[config.mk]
export PLATFORM = ihp-sg13g2
export DESIGN_NAME = tlb_walk_ctrl
export DESIGN_NICKNAME = d
export VERILOG_FILES = /design/src/rtl/tlb_walk_ctrl_pkg.sv /design/src/rtl/walk_timer.sv /design/src/rtl/tlb_walk_ctrl.sv
export SDC_FILE = /design/constraint.sdc
export NUM_CORES = 1
export LEC_CHECK = 0
export BUFFER_PORTS_ARGS = -buffer_cell sg13g2_buf_2
export CORE_MARGIN = 24
export CORE_UTILIZATION = 40
export CTS_CLUSTER_DIAMETER = 80
export DETAILED_ROUTE_END_ITERATION = 10
export PLACE_DENSITY_LB_ADDON = 0.15
export SLEW_MARGIN = 20
export SYNTH_ARGS = -nofsm -noshare
export SYNTH_HDL_FRONTEND = slang
export SYNTH_SLANG_ARGS = --single-unit
[constraint.sdc]
create_clock -name clk -period 1.3 [get_ports clk]
set_clock_uncertainty 0.1 [all_clocks]
set_input_delay 0.13 -clock clk [delete_from_list [all_inputs] [get_ports clk]]
set_output_delay 0.13 -clock clk [all_outputs]
set_load 0.02 [all_outputs]
[src/rtl/tlb_walk_ctrl_pkg.sv]
// Shared definitions for the TLB walk controller: page width default,
// offset width default and the controller state encoding.
`ifndef PAGE_WIDTH
`define PAGE_WIDTH 4
`endif

package tlb_walk_ctrl_pkg;

    localparam int DEFAULT_PAGE_WIDTH   = `PAGE_WIDTH;
    localparam int DEFAULT_OFFSET_WIDTH = 12;

    typedef enum logic [2:0] {
        IDLE   = 3'd0,
        LOOKUP = 3'd1,
        WALK   = 3'd2,
        FILL   = 3'd3,
        RESP   = 3'd4
    } walk_state_e;

endpackage

[src/rtl/walk_timer.sv]
// Page-walk latency counter: loaded with the walk delay, counts down one
// step per enabled cycle and flags the final walk cycle (count == 1).
module walk_timer #(
    parameter int WIDTH = 3
) (
    input  logic             clk,
    input  logic             rst_n,
    input  logic             load,
    input  logic [WIDTH-1:0] load_value,
    input  logic             dec,
    output logic             done
);

    logic [WIDTH-1:0] count_q;

    // Count register: load has priority, decrement saturates at zero.
    // NOTE: sequential state uses non-blocking (<=) so every flop samples
    // pre-edge values regardless of block ordering.
    always_ff @(posedge clk or negedge rst_n) begin
        if (!rst_n) begin
            count_q <= '0;
        end else if (load) begin
            count_q <= load_value;
        end else if (dec && (count_q != '0)) begin
            count_q <= count_q - 1'b1;
        end
    end

    assign done = (count_q == WIDTH'(1));

endmodule

[src/rtl/tlb_walk_ctrl.sv]
// TLB miss handler: looks the request page up in the TLB, walks for a fixed
// latency on a miss, fills the TLB with the walked translation and retries.
// Page 0 is unmapped and yields a fault response after the walk.
module tlb_walk_ctrl
    import tlb_walk_ctrl_pkg::*;
#(
    parameter int PAGE_WIDTH       = `PAGE_WIDTH,
    parameter int OFFSET_WIDTH     = DEFAULT_OFFSET_WIDTH,
    parameter int WALK_DELAY       = 4,
    parameter int WALK_DELAY_WIDTH = 3
) (
    input  logic                               clk,
    input  logic                               rst_n,
    // request channel
    input  logic                               req_valid,
    output logic                               req_ready,
    input  logic [PAGE_WIDTH+OFFSET_WIDTH-1:0] req_vaddr,
    input  logic                               flush,
    // TLB lookup port
    output logic [PAGE_WIDTH-1:0]              tlb_vpage,
    output logic                               tlb_valid,
    input  logic                               tlb_hit,
    input  logic [PAGE_WIDTH-1:0]              tlb_ppage,
    input  logic                               tlb_exception,
    // TLB fill port
    output logic                               fill_valid,
    output logic [PAGE_WIDTH-1:0]              fill_vpage,
    output logic [PAGE_WIDTH-1:0]              fill_ppage,
    // response channel
    output logic                               resp_valid,
    input  logic                               resp_ready,
    output logic [PAGE_WIDTH+OFFSET_WIDTH-1:0] resp_paddr,
    output logic                               resp_exception
);

    localparam int AW = PAGE_WIDTH + OFFSET_WIDTH;

    walk_state_e           state_q;
    walk_state_e           state_d;
    logic [AW-1:0]         vaddr_q;
    logic [AW-1:0]         paddr_q;
    logic                  exception_q;

    logic                  capture_req;
    logic                  capture_hit;
    logic                  capture_fault;
    logic                  timer_load;
    logic                  timer_dec;
    logic                  walk_done;

    logic [PAGE_WIDTH-1:0]   vpage;
    logic [OFFSET_WIDTH-1:0] offset;

    assign vpage  = vaddr_q[AW-1:OFFSET_WIDTH];
    assign offset = vaddr_q[OFFSET_WIDTH-1:0];

    walk_timer #(
        .WIDTH (WALK_DELAY_WIDTH)
    ) u_walk_timer (
        .clk        (clk),
        .rst_n      (rst_n),
        .load       (timer_load),
        .load_value (WALK_DELAY_WIDTH'(WALK_DELAY)),
        .dec        (timer_dec),
        .done       (walk_done)
    );

    // State register.
    always_ff @(posedge clk or negedge rst_n) begin
        if (!rst_n) begin
            state_q <= IDLE;
        end else begin
            state_q <= state_d;
        end
    end

    // Next-state and datapath strobes; flush aborts only the in-flight states.
    // NOTE: every signal gets a default before the case so no path leaves it
    // unassigned, which would otherwise infer a latch.
    always_comb begin
        state_d       = state_q;
        capture_req   = 1'b0;
        capture_hit   = 1'b0;
        capture_fault = 1'b0;
        timer_load    = 1'b0;
        timer_dec     = 1'b0;
        unique case (state_q)
            IDLE: begin
                if (req_valid) begin
                    capture_req = 1'b1;
                    state_d     = LOOKUP;
                end
            end
            LOOKUP: begin
                if (flush) begin
                    state_d = IDLE;
                end else if (tlb_hit) begin
                    capture_hit = 1'b1;
                    state_d     = RESP;
                end else begin
                    // A repeated miss after our own fill simply walks again.
                    timer_load = 1'b1;
                    state_d    = WALK;
                end
            end
            WALK: begin
                if (flush) begin
                    state_d = IDLE;
                end else begin
                    timer_dec = 1'b1;
                    if (walk_done) begin
                        if (vpage != '0) begin
                            state_d = FILL;
                        end else begin
                            capture_fault = 1'b1;
                            state_d       = RESP;
                        end
                    end
                end
            end
            FILL: begin
                state_d = flush ? IDLE : LOOKUP;
            end
            RESP: begin
                if (resp_ready) begin
                    state_d = IDLE;
                end
            end
            default: begin
                state_d = IDLE;
            end
        endcase
    end

    // Request address and response registers.
    // NOTE: every datapath register is reset so that outputs derived from
    // them read zero while rst_n is low.
    always_ff @(posedge clk or negedge rst_n) begin
        if (!rst_n) begin
            vaddr_q     <= '0;
            paddr_q     <= '0;
            exception_q <= 1'b0;
        end else begin
            if (capture_req) begin
                vaddr_q <= req_vaddr;
            end
            if (capture_hit) begin
                paddr_q     <= {tlb_ppage, offset};
                exception_q <= tlb_exception;
            end else if (capture_fault) begin
                paddr_q     <= '0;
                exception_q <= 1'b1;
            end
        end
    end

    assign req_ready      = (state_q == IDLE);
    assign tlb_valid      = (state_q == LOOKUP);
    assign tlb_vpage      = vpage;
    assign fill_valid     = (state_q == FILL) && !flush;
    assign fill_vpage     = vpage;
    assign fill_ppage     = vpage + PAGE_WIDTH'(1);
    assign resp_valid     = (state_q == RESP);
    assign resp_paddr     = paddr_q;
    assign resp_exception = exception_q;

endmodule

==> impl_metrics.csv, run 1 <==
group,metric,value,unit
synth,ys_ff_latch,39,
job,cap_viol_max_count,0,
placed_design,gp_congestion,0.581,
cells_and_area,num_antenna_cells,0,
die,core,7420,um^2
routing,drt_iter0_markers,77,
cells_and_area,regArea,1910,um^2
global_routing,overflow,0,
cells_and_area,multi_input_area,1130,um^2
die,fp-row-count,22,
critical_path,crit_fanout,7,
cells_and_area,mostFrequentLayoutCell,"buf_2",
placed_design,hpwl,5360,um
routing,first_pass_iters,4,
critical_path,path_class,"flip-flop to flip-flop",
cts,clkTransAtPathRegs,40,ps
routing,viasPerCell,5.36,
timing,fin_crit_sh,0.899,
die,io_pins,60,
critical_path,reg2reg_slack,130,ps
die,die_area,18900,um^2
synth,synth_area_leaders,"dfrbpq_1 (60%), mux2_1 (9.1%), nand2_1 (8.2%), o21ai_1 (5.1%), buf_1 (2.3%)",
critical_path,critPathBufInv,1,
routing,vias,1399,
routing,wl_metal2,3700,um
timing,tns,0,ps
routing,dr_wl_metal4,110,um
timing,slew_viol_final,0,
synth,syn_nets,194,
critical_path,r2r-end,"resp_paddr[13]",
cts,clock_sinks,39,
critical_path,slowest_stage,"dfrbpq_1",
timing,whs,45.1,ps
die,die_w,137,um
critical_path,cpLargestDelayFamily,"simple AND/OR/NAND/NOR gates",
timing,relSlewSlack,0.913,
cells_and_area,syn_to_final_growth,32.5,%
cts,cts_max_level,3,
critical_path,r2r-start,"vaddr_q[14]",
cts,cts_setup_buffers,0,
global_routing,grt_pass1_vias,1542,
timing,rsz0062_at_grt,"no",
routing,finalWirelength,6800,um
routing,wl_per_cell,26.0,um
timing,fmax,856,MHz
global_routing,track_usage,0.0509,
routing,final_antenna_net_count,0,
power_and_ir_drop,p_leak,0.230,uW
synth,yosysWarningCount,1,
critical_path,required,1310,ps
cts,clk_path_buf_depth,2,
hold_path,hold_end,"state_q[2]",
cells_and_area,final_cell_mix,"buf_2 (67), dfrbpq_1 (39), nand2_1 (36)",
critical_path,arrival,1180,ps
timing,drv_fanout,0,
cts,numCtsBuffers,9,
die,die_h,137,um
cells_and_area,drive_gt1_frac,0.314,
critical_path,worstRegToRegCells,5,
power_and_ir_drop,vdd_drop_max,9.99,mV
synth,ys_types,29,
timing,tightest_slew,217,ps
synth,synth_top_area_share,0.598,
synth,seq_area_frac_synth,0.598,
cells_and_area,fill_cells,403,
placed_design,port_buffers,59,
global_routing,grt_first_pass_wirelength,10500,um
timing,period_minus_slack,1170,ps
die,start_util,0.430,
synth,yosysTopAreaCell,"dfrbpq_1",
hold_path,whs_path_depth,3,
routing,route.metal3.wl,2980,um
routing,drc,0,
timing,hold_viol,0,
global_routing,grt_max_degree,9,
hold_path,worstHoldPathType,"primary input to flip-flop",
synth,netlist_instances,167,
cts,clk_latency,230,ps
cts,clock-root-buffer,"buf_4",
status,status,"finished clean",
critical_path,slowest_delay,240,ps
synth,netlist_area,3190,um^2
timing,setup_viol,0,
die,tap_cells,0,
critical_path,worstPathCellList,"nor4_2 > nand3_1 > nor2_2 > buf_2 > o21ai_1",
synth,synth_area_per_cell,19.1,um^2
power_and_ir_drop,power.density,1070,nW/um^2
global_routing,antenna_found_initial,0,
hold_path,hp-start,"resp_ready",
cells_and_area,fin_nets,289,
critical_path,start_kind,"flip-flop",
critical_path,worstSetupEndpointType,"flip-flop",
cts,tritoncts,"built",
state kept, by name, indices dropped and copies added, names as in the netlist:
name,count
vaddr_q,16
resp_exception,1
resp_paddr,16
u_walk_timer.count_q,3
state_q,3
layout make-up:
class	instances	share of cell area
Clock inverter	1	0.00129
Clock buffer	9	0.0309
Multi-Input combinational cell	110	0.267
Sequential cell	39	0.452
Timing Repair Buffer	99	0.246
Inverter	3	0.00386
per-stage QoR:
step / util / area [um^2] / worst slack (ps) / total power [uW] / std cells
6_report: 0.570 / 4230 / 131 / 4550 / 261
5_1_grt: 0.570 / 4230 / 1.25 / 4810 / 261
4_1_cts: 0.563 / 4180 / 109 / 4590 / 258
3_5_place_dp: 0.503 / 3740 / 107 / 4040 / 229
3_3_place_gp: 0.503 / 3740 / 147 / 4000 / 229
2_1_floorplan: - / 3190 / 225 / 3460 / 167
metal layers:
metal / GRT usage / vias to the layer above / share of wire
Metal5: 0 / - / 0
Metal4: 0.00288 / 0 / 0.016
Metal3: 0.0793 / 18 / 0.44
Metal2: 0.127 / 615 / 0.54
Metal1: - / 766 / -
synthesized netlist by cell type, drive strengths merged:
master and count:
nor4 1, and2 2, and3 1, nor2 7
a21oi 3, mux2 16, or3 1, nand3 4
a221oi 1, xor2 1, or2 3, nor2b 2
or4 1, dfrbpq 39, nor3 2, nand2b 7
buf 15, xnor2 2, inv 3, nand2 37
o21ai 18, a22oi 1
worst reg2reg max path, stage by stage, from the launching register on:
cell and delay, ps:
dfrbpq_1 240, nor4_2 180, nand3_1 170, nor2_2 130, buf_2 150, o21ai_1 80
logic make-up after synthesis:
logic type             synth area share
buffers and inverters            0.0483
flip-flops                        0.598
multiplexers                     0.0909
AO/OA/AOI/OAI                    0.0676
XOR/XNOR                         0.0136
AND/OR/NAND/NOR                   0.181
worst max-delay path by stage:
stage	from	end	slack, ps	depth (start not counted)
floorplan	state_q[2]	vaddr_q[12]	220	4
global placement	state_q[0]	resp_exception	150	5
detailed placement	state_q[0]	resp_exception	110	5
CTS	state_q[0]	resp_exception	110	5
global route	vaddr_q[14]	resp_paddr[3]	1	5
finish	vaddr_q[14]	resp_paddr[13]	130	5
power by group:
group          switching [uW]  internal [uW]
sequential                219           2360
combinational             771            682
clock                     261            256
total                    1250           3300
what timing repair did:
item                                    in CTS  in global routing
endpoints found under the setup margin       0                  1
hold endpoints to repair                    21                  3
hold buffers                                19                  3
resized for setup                            0                  1
Note: power is estimated with default switching activity, not from simulation.
==> run 2, diff against run 1 <==
--- a/config.mk
+++ b/config.mk
@@ -10,6 +10,7 @@
 export CORE_UTILIZATION = 40
 export CTS_CLUSTER_DIAMETER = 80
 export DETAILED_ROUTE_END_ITERATION = 10
+export MAX_ROUTING_LAYER = Metal4
 export PLACE_DENSITY_LB_ADDON = 0.15
 export SLEW_MARGIN = 20
 export SYNTH_ARGS = -nofsm -noshare
==> run 2 against run 1 <==
Net effect:
- non-clock buffer count is the same
- final cell count is the same
- highest routed layer unchanged
- utilization is the same
- die area is the same
- sequential power is essentially flat
- largest power group unchanged
- clock power is essentially flat
==> impl_metrics.csv, run 2 (same netlist as run 1, synthesis figures left out) <==
group,metric,value,unit
timing,setup_viol,0,
cts,clock_sinks,39,
cts,clock-root-buffer,"buf_4",
placed_design,dp.cells,229,
power_and_ir_drop,p_leak,0.230,uW
timing,hold_viol,0,
routing,first_pass_iters,4,
global_routing,overflow,0,
power_and_ir_drop,power.switching,1250,uW
critical_path,reg2reg_slack,140,ps
placed_design,gp_congestion,0.729,
critical_path,worstPathCellList,"nand2b_1 > or3_1 > nor2_2 > buf_2 > o21ai_1",
power_and_ir_drop,power.share.sequential,0.568,
critical_path,r2r-end,"resp_paddr[13]",
die,tap_cells,0,
critical_path,slowest_delay,230,ps
routing,drt_iter0_markers,80,
routing,route.metal3.wl,2950,um
die,start_util,0.430,
cells_and_area,num_antenna_cells,0,
die,core,7420,um^2
power_and_ir_drop,p_comb_frac,0.319,
job,cap_viol_max_count,0,
cts,clkTransAtPathRegs,40,ps
cells_and_area,fill_cells,403,
hold_path,hp-start,"resp_ready",
die,die_h,137,um
timing,tns,0,ps
power_and_ir_drop,vdd_drop_max,10.0,mV
cells_and_area,mostFrequentLayoutCell,"buf_2",
critical_path,start_kind,"flip-flop",
hold_path,hold_end,"state_q[2]",
cts,cts_setup_buffers,0,
routing,wl_per_cell,26.0,um
critical_path,r2r-start,"state_q[2]",
status,status,"finished clean",
timing,rsz0062_at_grt,"no",
timing,fmax,862,MHz
power_and_ir_drop,swShare,0.274,
cells_and_area,final_cell_mix,"buf_2 (67), dfrbpq_1 (39), nand2_1 (36)",
global_routing,track_usage,0.0708,
power_and_ir_drop,internal-power,3300,uW
hold_path,whs_path_depth,3,
cells_and_area,fin_cells,261,
critical_path,path_class,"flip-flop to flip-flop",
critical_path,worstSetupEndpointType,"flip-flop",
cts,clk_latency,230,ps
die,die_area,18900,um^2
timing,drv_fanout,0,
cells_and_area,syn_to_final_growth,32.5,%
timing,period_minus_slack,1160,ps
global_routing,grt_pass1_vias,1543,
timing,relSlewSlack,0.915,
placed_design,placed_cell_area,3740,um^2
cts,cts_max_level,3,
global_routing,grt_max_degree,9,
timing,fin_crit_sh,0.893,
die,die_w,137,um
critical_path,slowest_stage,"dfrbpq_1",
routing,finalWirelength,6780,um
cts,clk_path_buf_depth,2,
placed_design,hpwl,5360,um
power_and_ir_drop,power.density,1070,nW/um^2
hold_path,worstHoldPathType,"primary input to flip-flop",
placed_design,port_buffers,59,
cts,tritoncts,"built",
global_routing,antenna_found_initial,0,
cells_and_area,drive_gt1_frac,0.314,
global_routing,grt_first_pass_wirelength,10500,um
die,fp-row-count,22,
timing,slew_viol_final,0,
cells_and_area,fin_nets,289,
critical_path,worstRegToRegCells,5,
routing,viasPerCell,5.37,
timing,tightest_slew,213,ps
cells_and_area,post-route-cell-area,4230,um^2
cts,numCtsBuffers,9,
die,io_pins,60,
critical_path,crit_fanout,7,
routing,final_antenna_net_count,0,
routing,dr_wl_metal4,115,um
routing,drc,0,
power_and_ir_drop,clockPowerShare,0.113,
routing,wl_metal2,3710,um
critical_path,required,1310,ps
routing,vias,1402,
critical_path,arrival,1170,ps
[run 2: cell counts in the layout (fill, tap and decap cells not counted)]
Identical to the previous run, type by type.
[run 2: worst max-delay path: cells and delay by family, from the launching register on]
| family | cells | cell delay [ps] |
|---|---|---|
| flip-flops | 1 | 230 |
| AO/OA/AOI/OAI | 1 | 80 |
| AND/OR/NAND/NOR | 3 | 470 |
| buffers and inverters | 1 | 160 |
[run 2: what timing repair did]
| item | CTS | global route |
|---|---|---|
| hold buffers | 19 | 3 |
| resized for setup | 0 | 1 |
| hold endpoints to repair | 21 | 3 |
| setup endpoints to repair | 0 | 1 |
[run 2: worst max-delay path by stage]
stage	from	end	slack, ps	cells after the start
floorplan	state_q[2]	vaddr_q[12]	220	4
global placement	state_q[0]	resp_exception	150	5
detailed placement	state_q[0]	resp_exception	110	5
CTS	state_q[0]	resp_exception	110	5
global route	vaddr_q[14]	resp_paddr[3]	7	5
finish	state_q[2]	resp_paddr[13]	140	5
[run 2: per-stage QoR]
step | hold slack (ps) | util | total power [uW] | worst slack, ps
finish | 42.0 | 0.570 | 4540 | 139
global route | 50.9 | 0.570 | 4810 | 7.32
CTS | 0.00158 | 0.563 | 4590 | 109
detailed placement | 179 | 0.503 | 4040 | 107
floorplan | 126 | - | 3460 | 225
global placement | 173 | 0.503 | 4000 | 147
[run 2: routing by layer]
layer | vias up | part of all wire | GRT usage
Metal1 | 766 | - | -
Metal2 | 620 | 0.55 | 0.128
Metal3 | 16 | 0.43 | 0.0782
Metal4 | 0 | 0.017 | 0.00384
Metal5 | - | 0 | -
[run 2: power by group through the flow]
stage / Clock (uW) / Combinational (uW) / Sequential (uW)
floorplan: 0 / 768 / 2690
global placement: 0 / 1410 / 2590
detailed placement: 0 / 1430 / 2610
CTS: 529 / 1470 / 2590
global route: 578 / 1600 / 2630
finish: 515 / 1450 / 2580
[run 2: layout make-up]
cell class	count	area [um^2]	area share
timing repair buffer	99	1040	0.246
multi-input combinational	110	1130	0.267
clock inverter	1	5.44	0.00129
clock buffer	9	131	0.0309
inverter	3	16.3	0.00386
sequential	39	1910	0.452
==> run 3, diff against run 2 <==
--- a/config.mk
+++ b/config.mk
@@ -5,9 +5,11 @@
 export SDC_FILE = /design/constraint.sdc
 export NUM_CORES = 1
 export LEC_CHECK = 0
+export ABC_AREA = 1
 export BUFFER_PORTS_ARGS = -buffer_cell sg13g2_buf_2
+export CORE_ASPECT_RATIO = 1.5
 export CORE_MARGIN = 24
-export CORE_UTILIZATION = 40
+export CORE_UTILIZATION = 50
 export CTS_CLUSTER_DIAMETER = 80
 export DETAILED_ROUTE_END_ITERATION = 10
 export MAX_ROUTING_LAYER = Metal4
==> run 3 against run 2 <==
Net effect:
- maximum frequency decreased by 2.1%
- final cell count up 6.1%
- cell area hardly changed
- area after synthesis increased by 0.62%
- critical path depth is 3 higher
- first-iteration DRC count is 7.5% higher
- largest cell class unchanged
- synthesized cell count increased by 11%
- sequential cell count stayed put
- clock power down 1%
- combinational power barely moved
- wire length decreased by 4.5%
- clock-buffer cell count stayed put
==> impl_metrics.csv, run 3 <==
group,metric,value,unit
timing,tightest_slew,236,ps
synth,syn_nets,212,
cts,clk_latency,230,ps
synth,yosysWarningCount,1,
global_routing,track_usage,0.0797,
power_and_ir_drop,p_comb_frac,0.320,
power_and_ir_drop,p_leak,0.154,uW
synth,ys_ff_latch,39,
routing,finalWirelength,6470,um
synth,synth_top_area_share,0.595,
synth,ys_types,18,
routing,final_antenna_net_count,0,
placed_design,place_ws,126,ps
timing,layout_setup_ws,115,ps
die,die_area,16600,um^2
power_and_ir_drop,vdd_drop_max,8.75,mV
job,cap_viol_max_count,0,
cts,tritoncts,"built",
routing,first_pass_iters,4,
cts,post_cts_resized,0,
timing,rsz0062_at_grt,"no",
cells_and_area,fill_cells,295,
placed_design,hpwl,5000,um
synth,ys_top_cells_by_count,"nand2_1 (49), dfrbpq_1 (39), nand3_1 (22)",
synth,netlist_instances,185,
timing,slew_viol_final,0,
power_and_ir_drop,power,4590,uW
critical_path,worstRegToRegCells,8,
die,io_pins,60,
cells_and_area,final_cell_mix,"buf_2 (60), nand2_1 (49), dfrbpq_1 (39)",
routing,drt_iter0_markers,86,
critical_path,reg2reg_slack,110,ps
cts,clkTransAtPathRegs,40,ps
critical_path,r2r-start,"state_q[0]",
power_and_ir_drop,power.density,1080,nW/um^2
cts,clock-root-buffer,"buf_4",
global_routing,grt_first_pass_wirelength,10000,um
placed_design,placed_cell_area,3760,um^2
routing,viasPerCell,5.20,
critical_path,cp-startpoint,"state_q[0]",
critical_path,arrival,1190,ps
critical_path,path_class,"flip-flop to flip-flop",
synth,synth_area_leaders,"dfrbpq_1 (59%), nand2_1 (11%), mux2_1 (6.8%), nand3_1 (6.2%), nor2_1 (2.9%)",
die,fp-row-count,25,
critical_path,start_kind,"flip-flop",
cells_and_area,post-route-cell-area,4230,um^2
cells_and_area,multi_input_area,1100,um^2
synth,synth-main-ff-cell,"dfrbpq_1",
global_routing,antenna_found_initial,0,
cts,cts_max_level,3,
critical_path,critical_path.endpoint,"resp_exception",
timing,fmax,844,MHz
cts,clock_sinks,39,
power_and_ir_drop,power.share.sequential,0.569,
timing,fin_crit_sh,0.912,
cells_and_area,regArea,1910,um^2
cells_and_area,num_antenna_cells,0,
critical_path,crit_fanout,8,
die,core,6170,um^2
synth,netlist_area,3210,um^2
die,tap_cells,0,
cts,clk_path_buf_depth,2,
power_and_ir_drop,clockPowerShare,0.111,
status,status,"finished clean",
placed_design,port_buffers,59,
hold_path,worstHoldPathType,"primary input to asynchronous set/reset pin",
cells_and_area,mostFrequentLayoutCell,"buf_2",
power_and_ir_drop,power.switching,1260,uW
routing,wl_per_cell,23.4,um
synth,yosysMostFrequentCell,"nand2_1",
routing,vias,1441,
die,start_util,0.521,
critical_path,worstSetupEndpointType,"flip-flop",
timing,setup_viol,0,
routing,drc,0,
die,die_w,113,um
cells_and_area,drive_gt1_frac,0.271,
cells_and_area,syn_to_final_growth,31.6,%
cells_and_area,fin_nets,305,
placed_design,gp_congestion,0.677,
power_and_ir_drop,swShare,0.275,
timing,period_minus_slack,1190,ps
timing,hold_viol,0,
die,die_h,146,um
timing,drv_fanout,0,
power_and_ir_drop,internal-power,3320,uW
synth,seq_area_frac_synth,0.595,
cts,cts_setup_buffers,0,
synth,synth_area_per_cell,17.4,um^2
global_routing,overflow,0,
critical_path,r2r-end,"resp_exception",
timing,relSlewSlack,0.906,
global_routing,grt_pass1_vias,1560,
cts,numCtsBuffers,9,
global_routing,grt_max_degree,9,
critical_path,required,1310,ps
timing,tns,0,ps
synth,yosysTopAreaCell,"dfrbpq_1",
-- run 3: changes by cell type in the layout (fill, tap and decap cells not counted), sizes merged, moves of 3 or more --
cell and delta:
nand3 +18, o21ai -17, nand2 +12, inv +10
nor2 +6, mux2 -4, nand2b -4, nor3 +4
or2 -3
-- run 3: worst max-delay path: stages, from the launching register on --
cell      delay [ps]
dfrbpq_1         240
inv_2             50
nor3_2           100
nand3_1          130
buf_1            140
buf_1            150
nand2_1           60
nand2_1           50
nand2_1           30
-- run 3: final cells by class --
cell class / count / area share
clock buffers: 9 / 0.0309
flip-flops and latches: 39 / 0.452
clock inverters: 1 / 0.00129
repair buffers: 97 / 0.239
multi-input cells: 118 / 0.260
inverters: 13 / 0.0176
-- run 3: cells by family (layout without fill, tap and decap cells) --
family,after synthesis,count (layout),synth area share
XOR/XNOR,3,3,0.0136
AO/OA/AOI/OAI,6,6,0.0169
buffers and inverters,28,120,0.0638
AND/OR/NAND/NOR,97,97,0.243
multiplexers,12,12,0.0678
flip-flops,39,39,0.595
-- run 3: metal layers --
metal / up-vias / GRT usage / routed length (um)
Metal5: - / - / 0
Metal1: 802 / - / -
Metal3: 23 / 0.0902 / 2860
Metal4: 0 / 0 / 147
Metal2: 616 / 0.146 / 3470
-- run 3: power by group through the flow --
stage	logic, uW	clock network, uW	registers, uW
final	1470	510	2610
after global routing	1620	578	2660
after CTS	1490	521	2620
after detailed placement	1450	0	2630
after global placement	1430	0	2630
after floorplan	795	0	2710
-- run 3: timing repair --
action,4_1_cts,5_1_grt
hold buffers,20,0
endpoints found under the setup margin,0,0
hold endpoints to repair,20,0
-- run 3: stage by stage --
stage	hold slack, ps	instances	utilization
after detailed placement	182	247	0.610
after global placement	182	247	0.610
final	39.0	277	0.685
after global routing	15.9	277	0.685
after CTS	28.5	277	0.685
after floorplan	127	185	-
-- run 3: worst min-delay path by stage --
stage                     cells past startpoint  slack (ps)        endpoint      startpoint
after floorplan                               0         130  resp_exception           rst_n
after global placement                        2         180   resp_paddr[3]   resp_paddr[3]
after detailed placement                      2         180  resp_paddr[12]  resp_paddr[12]
after CTS                                     1          30      vaddr_q[8]           rst_n
after global routing                          1          20      vaddr_q[7]           rst_n
final                                         1          40      vaddr_q[8]           rst_n
